**config.mk**
```make
export PLATFORM = ihp-sg13g2
export DESIGN_NAME = uparc_iter_mul
export DESIGN_NICKNAME = d
export VERILOG_FILES = /design/src/rtl/uparc_iter_mul_pkg.sv /design/src/rtl/uparc_mul_step.sv /design/src/rtl/uparc_iter_mul.sv
export SDC_FILE = /design/constraint.sdc
export NUM_CORES = 1
export LEC_CHECK = 0
export BUFFER_PORTS_ARGS = -buffer_cell sg13g2_buf_2
export CORE_UTILIZATION = 65
export CTS_BUF_LIST = sg13g2_buf_4
export DETAILED_ROUTE_END_ITERATION = 10
export GPL_TIMING_DRIVEN = 0
export PLACE_DENSITY = 0.85
export SLEW_MARGIN = 20
export SYNTH_ARGS = -nofsm -noshare
export SYNTH_HDL_FRONTEND = slang
export SYNTH_HIERARCHICAL = 1
export SYNTH_SLANG_ARGS = --single-unit
```
**constraint.sdc**
```tcl
create_clock -name clk -period 8 [get_ports clk]
set_input_delay 0.8 -clock clk [delete_from_list [all_inputs] [get_ports clk]]
set_output_delay 0.8 -clock clk [all_outputs]
set_load 0.01 [all_outputs]
```
**src/rtl/uparc_iter_mul_pkg.sv**
```systemverilog
// Purpose: shared opcodes, FSM state encoding and helpers for the iterative
//          MULT/MULTU/MADD/MSUB unit.
// Contents: mul operation codes, mul_state_e, mul_op_norm().
package uparc_iter_mul_pkg;

    localparam logic [1:0] UPARC_MUL_OP_MUL  = 2'd0;
    localparam logic [1:0] UPARC_MUL_OP_MADD = 2'd1;
    localparam logic [1:0] UPARC_MUL_OP_MSUB = 2'd2;

    typedef enum logic [1:0] {
        MUL_ST_IDLE = 2'd0,
        MUL_ST_RUN  = 2'd1,
        MUL_ST_FIN  = 2'd2
    } mul_state_e;

    // The reserved encoding 2'b11 executes as a plain multiply.
    function automatic logic [1:0] mul_op_norm(input logic [1:0] op);
        return (op == 2'b11) ? UPARC_MUL_OP_MUL : op;
    endfunction

endpackage

```
**src/rtl/uparc_mul_step.sv**
```systemverilog
// Purpose: one radix-2^RADIX_BITS shift-add iteration of the multiplier.
// Ports:
//   prod_i  in  2*WIDTH  {partial high, remaining multiplier bits}
//   a_i     in  WIDTH    unsigned multiplicand magnitude
//   prod_o  out 2*WIDTH  partial product after retiring RADIX_BITS bits
module uparc_mul_step #(
    parameter int unsigned WIDTH      = 32,
    parameter int unsigned RADIX_BITS = 1
) (
    input  logic [2*WIDTH-1:0] prod_i,
    input  logic [WIDTH-1:0]   a_i,
    output logic [2*WIDTH-1:0] prod_o
);

    localparam int unsigned SW = WIDTH + RADIX_BITS;

    logic [RADIX_BITS-1:0] digit;
    logic [SW-1:0]         sum;

    // Sum is W+R bits wide so the carry-out lands in the shifted high half.
    always_comb begin
        digit  = prod_i[RADIX_BITS-1:0];
        sum    = SW'(prod_i[2*WIDTH-1:WIDTH]) + SW'(a_i) * SW'(digit);
        prod_o = {sum, prod_i[WIDTH-1:RADIX_BITS]};
    end

endmodule

```
**src/rtl/uparc_iter_mul.sv**
```systemverilog
// Purpose: iterative integer multiplier/accumulator for the EX-stage
//          MULT/MULTU/MADD/MSUB path, RADIX_BITS multiplier bits per cycle.
// Ports:
//   clk, rst        clock, synchronous active-high reset
//   start           launch (aborts any operation in flight)
//   signd           two's-complement operands when 1
//   op              MUL / MADD / MSUB (2'b11 behaves as MUL)
//   multiplicand    operand A, multiplier operand B
//   acc_in          {HI,LO} accumulator for MADD/MSUB
//   ready           combinational: idle and no start this cycle
//   done            one-cycle pulse when result updates
//   result          2*WIDTH result, held until the next done
module uparc_iter_mul
    import uparc_iter_mul_pkg::*;
#(
    parameter int unsigned WIDTH      = 32,
    parameter int unsigned RADIX_BITS = 1
) (
    input  logic                 clk,
    input  logic                 rst,
    input  logic                 start,
    input  logic                 signd,
    input  logic [1:0]           op,
    input  logic [WIDTH-1:0]     multiplicand,
    input  logic [WIDTH-1:0]     multiplier,
    input  logic [2*WIDTH-1:0]   acc_in,
    output logic                 ready,
    output logic                 done,
    output logic [2*WIDTH-1:0]   result
);

    localparam int unsigned W  = WIDTH;
    localparam int unsigned PW = 2 * WIDTH;
    localparam int unsigned N  = WIDTH / RADIX_BITS;
    localparam int unsigned CW = $clog2(N + 1);

    mul_state_e      state_q;
    logic [W-1:0]    a_q;
    logic [PW-1:0]   prod_q;
    logic [PW-1:0]   acc_q;
    logic [PW-1:0]   result_q;
    logic [CW-1:0]   cnt_q;
    logic [1:0]      op_q;
    logic            neg_q;
    logic            done_q;

    logic            a_neg;
    logic            b_neg;
    logic [W-1:0]    a_abs;
    logic [W-1:0]    b_abs;
    logic            zero_op;
    logic [PW-1:0]   prod_d;
    logic [PW-1:0]   p_fin;
    logic [PW-1:0]   result_d;

    // Operand magnitudes; -2^(W-1) maps to 2^(W-1) as an unsigned W-bit value.
    always_comb begin
        a_neg   = signd & multiplicand[W-1];
        b_neg   = signd & multiplier[W-1];
        a_abs   = a_neg ? W'(-multiplicand) : multiplicand;
        b_abs   = b_neg ? W'(-multiplier)   : multiplier;
        zero_op = (multiplicand == '0) || (multiplier == '0);
    end

    uparc_mul_step #(
        .WIDTH      (WIDTH),
        .RADIX_BITS (RADIX_BITS)
    ) u_step (
        .prod_i (prod_q),
        .a_i    (a_q),
        .prod_o (prod_d)
    );

    // Sign fix-up and accumulate, used in the FIN cycle.
    always_comb begin
        p_fin    = neg_q ? PW'(-prod_q) : prod_q;
        result_d = p_fin;
        case (op_q)
            UPARC_MUL_OP_MADD: result_d = acc_q + p_fin;
            UPARC_MUL_OP_MSUB: result_d = acc_q - p_fin;
            default:           result_d = p_fin;
        endcase
    end

    // Control FSM with operand latches; start overrides any state.
    always_ff @(posedge clk) begin
        if (rst) begin
            state_q  <= MUL_ST_IDLE;
            a_q      <= '0;
            prod_q   <= '0;
            acc_q    <= '0;
            result_q <= '0;
            cnt_q    <= '0;
            op_q     <= '0;
            neg_q    <= 1'b0;
            done_q   <= 1'b0;
        end else begin
            done_q <= 1'b0;
            if (start) begin
                a_q   <= a_abs;
                acc_q <= acc_in;
                op_q  <= mul_op_norm(op);
                neg_q <= signd & (multiplicand[W-1] ^ multiplier[W-1]);
                if (zero_op) begin
                    prod_q  <= '0;
                    cnt_q   <= '0;
                    state_q <= MUL_ST_FIN;
                end else begin
                    prod_q  <= {{W{1'b0}}, b_abs};
                    cnt_q   <= CW'(N);
                    state_q <= MUL_ST_RUN;
                end
            end else begin
                case (state_q)
                    MUL_ST_RUN: begin
                        prod_q <= prod_d;
                        cnt_q  <= cnt_q - CW'(1);
                        if (cnt_q == CW'(1)) begin
                            state_q <= MUL_ST_FIN;
                        end
                    end
                    MUL_ST_FIN: begin
                        result_q <= result_d;
                        done_q   <= 1'b1;
                        state_q  <= MUL_ST_IDLE;
                    end
                    default: state_q <= MUL_ST_IDLE;
                endcase
            end
        end
    end

    assign ready  = (state_q == MUL_ST_IDLE) && !start;
    assign done   = done_q;
    assign result = result_q;

endmodule

```
# Word-level counts from Yosys, hierarchy flattened
# Cells that the tools add are included.
[totals]
ram_bits = 0
latch_bits = 0
output_inout_bits = 66
reg_bits = 236
memories = 0
romBits = 0
word_cells = 54
[classes]
div = 0
n_reduce_logical = 9
shifts = 0
eq_ne = 7
magnitude_cmp = 0
n_mux = 16
bitwise = 5
n_addsub = 7
n_mul = 1
[op_table]
columns = ["op", "count"]
rows = [
  ["2-to-1 mux 64 bit", 3],
  ["case mux 64 bit (2 select lines)", 1],
  ["2-to-1 mux 32 bit", 3],
  ["adder 64 bit", 1],
  ["logical NOT 32 bit", 2],
  ["negation 32 bit", 2],
  ["negation 64 bit", 1],
  ["subtractor 64 bit", 1],
  ["adder 32 x 33 -> 33 bit", 1],
  ["multiplier 32 x 1 -> 33 bit", 1],
  ["2-to-1 mux 6 bit", 3],
  ["2-to-1 mux 2 bit", 5],
  ["== test 2 bit, second input constant", 3],
  ["== test 6 x 1 -> 1 bit, second input constant", 1],
  ["subtractor 6 x 1 -> 6 bit, second input constant", 1],
  ["== test 2 x 1 -> 1 bit, second input constant", 2],
  ["bitwise AND 1 bit", 3],
  ["!= test 3 bit, second input constant", 1],
  ["logical NOT 2 bit", 1],
  ["AND reduction 2 bit", 1],
  ["nonzero test 2 bit", 1],
  ["OR reduction 2 bit", 1],
  ["logical AND 1 bit", 1],
  ["logical NOT 1 bit", 1],
  ["other kinds (4)", 4],
]

# Logic depth before layout (Yosys ltp)
# Gate-level depths: netlist (run 1).
[logic_depth]
ltp_word = 4
ltp_mapped = 29
ltp_nobuf = 20

# Cells and area by module
# Netlist (run 1), hierarchy kept.
[modules_own_cells]
columns = ["mod", "seq_area_each_um2", "area_each_um2", "cells_each", "n_inst"]
rows = [
  ["uparc_iter_mul", 11561.4, 40273.4, 3292, 1],
  ["uparc_mul_step", 0.0, 5667.3, 596, 1],
]

# Worst setup path before layout (run 1)
# Ideal clock, no wire load.
[synth_path]
path_type = "input port to flip-flop"
startpoint = "input port multiplicand[0]"
endpoint = "register cnt_q[5]"
slack_ns = 4.431
path_stages = 25
arrival_ns = 3.449
setup_ns = 0.120
required_time_ns = 7.880
path_buffers = 5
cell_sequence = "buf_2 or4_1 buf_1 nor4_2 nand4_1 nand2b_1 or4_1 buf_1 nor3_2 nand2b_1 nor3_1 nand2b_1 nor3_2 nand2b_1 nor3_2 nand2b_1 nor3_1 nand2b_1 or3_1 o21ai_1 nor2_1 buf_4 buf_4 nor3_1 nor2_1"
[synth_via]
elab_chain_len = 4
[synth_rtl]
columns = ["element", "line", "source"]
rows = [
  ["start, declared", "uparc_iter_mul.sv:24", "input logic [WIDTH-1:0] multiplicand,"],
  ["logical NOT 32 bit", "uparc_iter_mul.sv:62", "zero_op = (multiplicand == '0) || (multiplier == '0);"],
  ["logical OR 1 bit", "uparc_iter_mul.sv:62", ""],
  ["2-to-1 mux 6 bit", "uparc_iter_mul.sv:104", "if (zero_op) begin"],
  ["2-to-1 mux 6 bit", "uparc_iter_mul.sv:99", "if (start) begin"],
  ["end signal, assigned", "uparc_iter_mul.sv:110", "cnt_q <= CW'(N);"],
  ["end signal, assigned", "uparc_iter_mul.sv:117", "cnt_q <= cnt_q - CW'(1);"],
  ["end, declared", "uparc_iter_mul.sv:42", "logic [CW-1:0] cnt_q;"],
]
# Every way passes these cells.
# A chain may end at the register's enable or synchronous reset.

# Worst setup path in the final report (run 1)
[layout_path]
startpoint = "register op_q[1]"
endpoint = "register result_q[63] (netlist: result[63])"
[layout_via]
elab_chain_len = 2
elab_cells_between_ends = 3
[layout_rtl]
columns = ["element", "line", "source"]
rows = [
  ["start, declared", "uparc_iter_mul.sv:43", "logic [1:0] op_q;"],
  ["start signal, assigned", "uparc_iter_mul.sv:102", "op_q <= mul_op_norm(op);"],
  ["== test 2 bit / == test 2 x 1 -> 1 bit (equally long branches)", "uparc_iter_mul.sv:78", "case (op_q)"],
  ["case mux 64 bit (2 select lines) *", "uparc_iter_mul.sv:78", ""],
  ["end signal, assigned", "uparc_iter_mul.sv:123", "result_q <= result_d;"],
  ["end, declared", "uparc_iter_mul.sv:41", "logic [PW-1:0] result_q;"],
]
# Mark *: on every way between the ends. The rest lies on a longest branch, timed or not.

==> flow_summary.json, run 1 <==
{
  "outcome": "complete, no violations",
  "fmax_mhz": 150.7,
  "yosysMostFrequentCell": "nand2_1",
  "ys_seq_elements": 236,
  "cts_sinks": 236,
  "viasPerCell": 6.651,
  "drtAntennaViolNets": 0,
  "cts.clk_slew.worst_paths_ps": 50,
  "yosys-top-cells-area": "dfrbpq_1 25%, nand2_1 9.2%, xnor2_1 8.4%",
  "rr_worst_depth": 37,
  "grt_remaining_overflow": 0,
  "r2r-end": "result[63]",
  "numCtsBuffers": 53,
  "io_buffers": 188,
  "arrival_ps": 6930,
  "cts_root_buf": "buf_4",
  "hold_end": "result[4]",
  "cts_tree": "done",
  "ys_types": 36,
  "grt_pass1_wl_mm": 208.1,
  "core_area_um2": 69230,
  "irDropWorstVdd_v": 0.003555,
  "hold_class": "reg -> reg",
  "layoutNonFillerInstCount": 4671,
  "final_layout_size_suffix_gt1_frac": 0.08264,
  "dp_hpwl_mm": 118.0,
  "min-delay-start": "result[4]",
  "synth_commonest_cells": "585 x nand2_1, 392 x buf_1, 386 x o21ai_1",
  "yosys.area.top_type": "dfrbpq_1",
  "powerDensity_nw_per_um2": 59.95,
  "cts-hold-fix-buffers": 0,
  "maxCapViolCount": 0,
  "worst-path-max-fanout": 8,
  "dieWidth_um": 300.9,
  "period_minus_slack_ps": 6636,
  "holdPathStages": 2,
  "die_h_um": 300.9,
  "critPathLaunchType": "register",
  "r2r_start": "op_q[1]",
  "taps": 0,
  "drc": 0,
  "gp_congestion": 0.5976,
  "synth_cells": 3888,
  "syn2layout_area_growth_pct": 13.99,
  "critPathKind": "reg -> reg",
  "setup_viol": 0,
  "clockBufferDepth": 3,
  "syn_area_um2": 45940,
  "cpPeakStageDelay_ps": 310,
  "die_area_um2": 90520,
  "drv_slew": 0,
  "drt_iter0_drc": 3304,
  "rows": 69,
  "min_period_over_period": 0.8295,
  "synthFlopType": "dfrbpq_1",
  "vias": 31070,
  "yosysTopAreaCellShare": 0.2517,
  "grt_use_total": 0.2003,
  "cpMostUsedCell": "buf_1",
  "start_util": 0.6636,
  "cts_setup_buffers": 0,
  "drv_fanout": 0,
  "routed_wl_mm": 142.5,
  "boundaryPins": 200,
  "seq_area_frac_synth": 0.2517,
  "diodes": 0,
  "grt_max_degree": 11,
  "htree_levels": 3,
  "cp_slowest_cell": "buf_1",
  "clock_latency_ps": 440,
  "nets": 4778,
  "end_kind": "register",
  "route.detailed.wl_per_inst_um": 30.50,
  "critPathRequiredTime_ps": 8300,
  "slew_headroom": 0.8231,
  "reg2reg_setup_slack_ps": 1360,
  "leakage_nw": 1260,
  "antenna_found_initial": 0,
  "dr.pass1.iters": 6,
  "worst_clock_skew_ps": 23.33,
  "place_inst": 4588,
  "rsz0062_at_grt": "no",
  "finalHoldViolations": 0,
  "worst_slew_pin_slew_ps": 443.6,
  "synth_warnings": 4,
  "cts_resized": 0,
  "setup_tns_ps": 0,
  "synth_area_per_cell_um2": 11.82,
  "grt_pass1_vias": 28800
}
-- metrics by stage --
| step | worst slack, ps | hold slack (ps) | power, mW | utilization | area [µm²] |
|---|---|---|---|---|---|
| finish | 1364 | 304.0 | 3.139 | 0.7565 | 52370 |
| global route | 1196 | 317.9 | 3.237 | 0.7565 | 52370 |
| CTS | 1652 | 298.6 | 3.086 | 0.7563 | 52360 |
| detailed placement | 1696 | 283.7 | 2.502 | 0.7419 | 51370 |
| global placement | 3782 | 282.1 | 2.438 | 0.7129 | 49360 |
| floorplan | 4431 | 281.4 | 2.229 | - | 47650 |
-- sequential cells by signal, indices dropped and copies added, names as in the netlist --
| name | flops |
|---|---|
| acc_q | 64 |
| prod_q | 64 |
| result | 64 |
| a_q | 32 |
| cnt_q | 6 |
| op_q | 2 |
| state_q | 2 |
| done | 1 |
| neg_q | 1 |
-- kinds of logic (layout without fill, tap and decap cells) --
family                    after synthesis  in the layout  synth area share
AOI/OAI and AO/OA                     988            988            0.2133
xor gates and xnor gates              358            358            0.1131
buffers and inverters                 608           1156            0.1000
DFF                                   236            236            0.2517
muxes                                  29             29           0.01145
other                                   1            236         0.0001580
and+or+nand+nor                      1668           1668            0.3103
-- worst max-delay path by stage --
stage	slack, ps	start	cells after the start	to
after detailed placement	1700	op_q[1]	37	result[61]
after global placement	3780	multiplicand[0]	25	prod_q[12]
after CTS	1650	op_q[1]	37	result[63]
final	1360	op_q[1]	37	result[63]
after global routing	1200	op_q[1]	37	result[63]
after floorplan	4430	multiplicand[0]	25	cnt_q[5]
-- layout by cell type (no fill, tap or decap), types with 52 or more instances in the layout --
cell type,netlist,final
a22oi_1,93,93
nand2b_1,72,72
a221oi_1,84,84
nor2_1,359,359
inv_1,120,130
nand3_1,116,116
and2_1,63,63
dfrbpq_1,236,236
buf_1,392,670
buf_4,31,88
xor2_1,92,92
nand2_1,585,585
nand4_1,52,52
tiehi,1,236
a21oi_1,369,369
xnor2_1,266,266
o21ai_1,386,386
buf_2,61,249
nor3_1,152,152
-- critical path, delay by kind of cell (launching register included) --
family,cells,cell delay [ps]
AND/OR/NAND/NOR,7,920
AO/OA/AOI/OAI,7,720
XOR/XNOR,1,110
flip-flops,1,180
buffers and inverters,21,4420
multiplexers,1,140
-- where the power goes --
| group | internal (mW) | switching [mW] | total (mW) |
|---|---|---|---|
| Combinational | 0.302 | 0.551 | 0.854 |
| Clock | 0.276 | 0.342 | 0.618 |
| Sequential | 1.65 | 0.0189 | 1.67 |
| Total | 2.23 | 0.913 | 3.14 |
-- per-layer routing --
| metal | share of wire | routed length, µm | track usage | vias up |
|---|---|---|---|---|
| Metal5 | 0.027 | 3879 | 0.01291 | - |
| Metal4 | 0.12 | 17350 | 0.03015 | 237 |
| Metal3 | 0.46 | 66060 | 0.3401 | 2209 |
| Metal2 | 0.39 | 55180 | 0.4261 | 14030 |
| Metal1 | - | - | - | 14590 |
-- layout make-up --
type | count | area, µm²
Buffer | 488 | 3943
Clock buffer | 57 | 827.4
Clock inverter | 25 | 170.6
Fill cell | 3547 | 16860
Inverter | 120 | 653.2
Multi-Input combinational cell | 3043 | 29780
Sequential cell | 236 | 11560
Tie cell | 236 | 1713
Timing Repair Buffer | 466 | 3723
Power figures use the tool's default switching activity.
==> run 2: changes to the inputs <==
--- a/config.mk
+++ b/config.mk
@@ -6,11 +6,11 @@
 export NUM_CORES = 1
 export LEC_CHECK = 0
 export BUFFER_PORTS_ARGS = -buffer_cell sg13g2_buf_2
-export CORE_UTILIZATION = 65
+export CORE_UTILIZATION = 64
 export CTS_BUF_LIST = sg13g2_buf_4
 export DETAILED_ROUTE_END_ITERATION = 10
 export GPL_TIMING_DRIVEN = 0
-export PLACE_DENSITY = 0.85
+export PLACE_DENSITY = 0.84
 export SLEW_MARGIN = 20
 export SYNTH_ARGS = -nofsm -noshare
 export SYNTH_HDL_FRONTEND = slang
==> constraint.sdc (replaced) <==
create_clock -name clk -period 6.9 [get_ports clk]
set_input_delay 0.69 -clock clk [delete_from_list [all_inputs] [get_ports clk]]
set_output_delay 0.69 -clock clk [all_outputs]
set_load 0.01 [all_outputs]
==> run 2 against run 1 <==
Die area rose by 1.4%; non-clock buffer count did not move; cell count barely moved; cell area barely moved; count of clock-buffer cells in the layout did not move; core utilization fell by 1.6 points; clock skew fell by 7.5 ps; wire length rose by 0.23%; flip-flop and latch count did not move; via count fell by 0.60%; critical path depth did not move; largest power group unchanged.
==> flow_summary.json, run 2 (synthesis results as in run 1) <==
{
  "rr_worst_depth": 37,
  "reg2reg_setup_slack_ps": 220,
  "drt_iter0_drc": 3131,
  "design_area_um2": 52390,
  "routed_wl_mm": 142.8,
  "min-delay-start": "result[10]",
  "core_area_um2": 70740,
  "cts_tree": "done",
  "setup_slack_ps": 224.1,
  "cp_slowest_cell": "buf_1",
  "critPathRequiredTime_ps": 7190,
  "final_cell_mix": "670 x buf_1, 585 x nand2_1, 386 x o21ai_1",
  "metal3WireLength_mm": 65.62,
  "setup_tns_ps": 0,
  "dieWidth_um": 302.9,
  "numCtsBuffers": 53,
  "cpMostUsedCell": "buf_1",
  "grt_max_degree": 11,
  "syn2layout_area_growth_pct": 14.04,
  "leakage_nw": 1339,
  "final_layout_size_suffix_gt1_frac": 0.08237,
  "gp_congestion": 0.5704,
  "htree_levels": 3,
  "nets": 4778,
  "powerDensity_nw_per_um2": 69.45,
  "irDropWorstVdd_v": 0.001288,
  "grt_use_total": 0.1968,
  "end_kind": "register",
  "cpPeakStageDelay_ps": 320,
  "die_h_um": 302.9,
  "clock_latency_ps": 440,
  "antenna_found_initial": 0,
  "diodes": 0,
  "arrival_ps": 6960,
  "grt_remaining_overflow": 0,
  "hold_class": "reg -> reg",
  "r2r_start": "op_q[1]",
  "taps": 0,
  "hold_end": "result[10]",
  "grt_pass1_wl_mm": 209.0,
  "drv_fanout": 0,
  "critPathKind": "reg -> reg",
  "route.detailed.wl_per_inst_um": 30.55,
  "rows": 70,
  "min_period_over_period": 0.9675,
  "period_minus_slack_ps": 6676,
  "outcome": "complete, no violations",
  "io_buffers": 188,
  "wl_metal4_mm": 17.33,
  "boundaryPins": 200,
  "pre_cts_slack_ps": 584.5,
  "metal2_length_mm": 55.78,
  "maxCapViolCount": 0,
  "finalHoldViolations": 0,
  "die_area_um2": 91770,
  "cts-hold-fix-buffers": 0,
  "cts.clk_slew.worst_paths_ps": 50,
  "r2r-end": "result[61]",
  "hold_slack_ps": 299.6,
  "cts_root_buf": "buf_4",
  "cts_setup_buffers": 0,
  "clockBufferDepth": 3,
  "worst_clock_skew_ps": 15.83,
  "drv_slew": 0,
  "grt_pass1_vias": 28690,
  "slew_headroom": 0.8180,
  "dp_hpwl_mm": 119.0,
  "fmax_mhz": 149.8,
  "place_area_um2": 51370,
  "setup_viol": 0,
  "viasPerCell": 6.607,
  "vias": 30880,
  "rsz0062_at_grt": "no",
  "drtAntennaViolNets": 0,
  "cts_sinks": 236,
  "cts_resized": 0,
  "start_util": 0.6494,
  "worst-path-max-fanout": 8,
  "final_common_cell": "buf_1",
  "dr.pass1.iters": 5,
  "critPathLaunchType": "register",
  "holdPathStages": 2,
  "drc": 0,
  "worst_slew_pin_slew_ps": 456.5
}
## run 2: cell count changes in the layout (fill, tap and decap cells not counted), sizes merged
cell	previous run	this run
inv	145	148
## run 2: cell type report
type | instances | area [µm²]
Multi-Input combinational cell | 3043 | 29780
Fill cell | 3751 | 18350
Sequential cell | 236 | 11560
Buffer | 488 | 3943
Timing Repair Buffer | 466 | 3723
Tie cell | 236 | 1713
Clock buffer | 57 | 827.4
Inverter | 120 | 653.2
Clock inverter | 28 | 192.3
## run 2: worst max path at each step
stage,startpoint,endpoint,slack (ps),cells past startpoint
6_report,op_q[1],result[61],220,37
5_1_grt,op_q[1],result[63],120,37
4_1_cts,op_q[1],result[61],540,37
3_5_place_dp,op_q[1],result[61],580,37
3_3_place_gp,prod_q[0],result[53],2840,26
2_1_floorplan,multiplicand[0],cnt_q[5],3440,25
## run 2: report_power, final
group	switching, mW	total, mW	internal [mW]
logic	0.637	0.988	0.350
registers	0.0218	1.93	1.91
clock network	0.395	0.718	0.322
total	1.05	3.64	2.58
## run 2: critical path, delay by kind of cell (launching register included)
family          cells  cell delay, ps
flops               1             180
xor+xnor            2             220
compound gates      9            1010
simple gates        5             750
buf+inv            21            4340
## run 2: per-stage QoR
stage | total power, mW | utilization | std cells
finish | 3.639 | 0.7406 | 4674
global route | 3.759 | 0.7406 | 4674
CTS | 3.584 | 0.7405 | 4673
detailed placement | 2.901 | 0.7261 | 4588
global placement | 2.828 | 0.6977 | 4311
floorplan | 2.584 | - | 4123
## run 2: layer usage
metal | track usage | share of wire | up-vias
Metal1 | - | - | 14610
Metal2 | 0.4246 | 0.39 | 13850
Metal3 | 0.3309 | 0.46 | 2214
Metal4 | 0.02789 | 0.12 | 214
Metal5 | 0.01346 | 0.029 | -
==> run 3: changes to the inputs <==
--- a/config.mk
+++ b/config.mk
@@ -10,7 +10,8 @@
 export CTS_BUF_LIST = sg13g2_buf_4
 export DETAILED_ROUTE_END_ITERATION = 10
 export GPL_TIMING_DRIVEN = 0
-export PLACE_DENSITY = 0.84
+export PLACE_DENSITY_LB_ADDON = 0.15
+export SKIP_LAST_GASP = 1
 export SLEW_MARGIN = 20
 export SYNTH_ARGS = -nofsm -noshare
 export SYNTH_HDL_FRONTEND = slang
==> constraint.sdc (replaced) <==
create_clock -name clk -period 6.9 [get_ports clk]
set_input_delay 1.38 -clock clk [delete_from_list [all_inputs] [get_ports clk]]
set_output_delay 1.38 -clock clk [all_outputs]
set_load 0.01 [all_outputs]
==> run 3 against run 2 <==
Clock skew rose by 15 ps; sequential power barely moved; sequential share of layout area barely moved; count of clock-buffer cells in the layout did not move; flip-flop and latch count did not move; via count barely moved; fmax fell by 0.54%; setup slack got worse by 36 ps; largest power group unchanged; highest routed layer unchanged.
==> flow_summary.json, run 3 (synthesis results as in run 1) <==
{
  "outcome": "complete, no violations",
  "nets": 4777,
  "place_area_um2": 51370,
  "antenna_found_initial": 0,
  "irDropWorstVdd_v": 0.003034,
  "grt_remaining_overflow": 0,
  "die_h_um": 302.9,
  "die_area_um2": 91770,
  "holdPathStages": 2,
  "cts_resized": 0,
  "rsz0062_at_grt": "no",
  "min_period_over_period": 0.9728,
  "powerDensity_nw_per_um2": 69.45,
  "drv_slew": 0,
  "worstSetupStartpoint": "op_q[1]",
  "cts_sinks": 236,
  "drc": 0,
  "final_layout_size_suffix_gt1_frac": 0.08321,
  "taps": 0,
  "leakage_nw": 1341,
  "cp_slowest_cell": "buf_1",
  "boundaryPins": 200,
  "crit_family": "buffers and inverters",
  "dieWidth_um": 302.9,
  "total_power_mw": 3.640,
  "grt_max_degree": 9,
  "rows": 70,
  "diodes": 0,
  "grt_use_total": 0.1946,
  "critPathRequiredTime_ps": 7200,
  "worst_slew_pin_slew_ps": 485.6,
  "clockBufferDepth": 3,
  "period_minus_slack_ps": 6712,
  "cts-hold-fix-buffers": 0,
  "maxCapViolCount": 0,
  "crit_cells": 37,
  "dr.pass1.iters": 6,
  "grtUsagemetal4": 0.02969,
  "gr-usage-metal3": 0.3263,
  "finalHoldViolations": 0,
  "r2r-end": "result[63]",
  "reg2reg_setup_slack_ps": 190,
  "gp_congestion": 0.5995,
  "r2r_start": "op_q[1]",
  "cts_tree": "done",
  "worst-path-max-fanout": 8,
  "vias": 30860,
  "setup_viol": 0,
  "path_buf_inv": 21,
  "numCtsBuffers": 52,
  "busiest_layer": "Metal2",
  "critPathLaunchType": "register",
  "setup_slack_ps": 187.6,
  "start_util": 0.6494,
  "worst_clock_skew_ps": 30.95,
  "end_kind": "register",
  "cts_root_buf": "buf_4",
  "arrival_ps": 7010,
  "drv_fanout": 0,
  "final_cell_mix": "670 x buf_1, 585 x nand2_1, 386 x o21ai_1",
  "cpPeakStageDelay_ps": 310,
  "viasPerCell": 6.600,
  "slew_headroom": 0.8063,
  "cts.clk_slew.worst_paths_ps": 50,
  "critPathKind": "reg -> reg",
  "grt_pass1_wl_mm": 207.0,
  "syn2layout_area_growth_pct": 14.08,
  "routed_wl_mm": 141.6,
  "core_area_um2": 70740,
  "cts_setup_buffers": 0,
  "rr_worst_depth": 37,
  "final_common_cell": "buf_1",
  "route.detailed.wl_per_inst_um": 30.28,
  "hold_class": "reg -> reg",
  "pre_cts_slack_ps": 534.4,
  "fmax_mhz": 149.0,
  "num-fill-cells": 3728,
  "metal2_usage": 0.4184,
  "drt_iter0_drc": 3116,
  "cpMostUsedCell": "buf_1",
  "crit_end": "result[63]",
  "htree_levels": 3,
  "clock_latency_ps": 440,
  "dp_hpwl_mm": 118.0,
  "grt_pass1_vias": 28670,
  "drtAntennaViolNets": 0,
  "setup_tns_ps": 0,
  "io_buffers": 188,
  "design_area_um2": 52410
}
==> run 3: cell count changes in the layout (fill, tap and decap cells not counted), sizes merged <==
| cell | previous run | this run |
|---|---|---|
| inv | 148 | 149 |
==> run 3: worst register-to-register path: cells and delay by family, from the launching register on <==
kind,cells,stage delay [ps]
buffers and inverters,21,4330
DFF,1,180
and+or+nand+nor,7,1020
xor gates and xnor gates,1,120
AOI/OAI and AO/OA,7,800
muxes,1,150
==> run 3: worst min path at each step <==
stage	from	slack (ps)	to
2_1_floorplan	a_q[13]	280	a_q[13]
3_3_place_gp	result[48]	280	result[48]
3_5_place_dp	result[53]	290	result[53]
4_1_cts	result[53]	300	result[53]
5_1_grt	result[53]	320	result[53]
6_report	result[12]	300	result[12]
==> run 3: layout make-up <==
class | instances | area [µm²] | share of cell area
Multi-Input combinational cell | 3043 | 29780 | 0.5682
Timing Repair Buffer | 466 | 3723 | 0.07104
Inverter | 120 | 653.2 | 0.01246
Sequential cell | 236 | 11560 | 0.2206
Tie cell | 236 | 1713 | 0.03268
Clock buffer | 57 | 827.4 | 0.01579
Buffer | 488 | 3943 | 0.07522
Clock inverter | 29 | 212.3 | 0.004050
==> run 3: report_power, final <==
part | internal (mW) | total (mW) | switching (mW)
sequential | 1.91 | 1.93 | 0.0221
clock | 0.325 | 0.720 | 0.394
combinational | 0.350 | 0.988 | 0.637
==> run 3: routing by layer <==
metal	wire, µm	up-vias
Metal1	-	14610
Metal2	55330	13900
Metal3	65360	2118
Metal4	17140	225
Metal5	3736	-
==> run 3: metrics by stage <==
step	std cells	utilization	hold WS [ps]
floorplan	4123	-	281.4
global placement	4311	0.6977	281.5
global route	4675	0.7409	315.7
CTS	4675	0.7409	304.0
finish	4675	0.7409	304.9
detailed placement	4589	0.7262	289.7
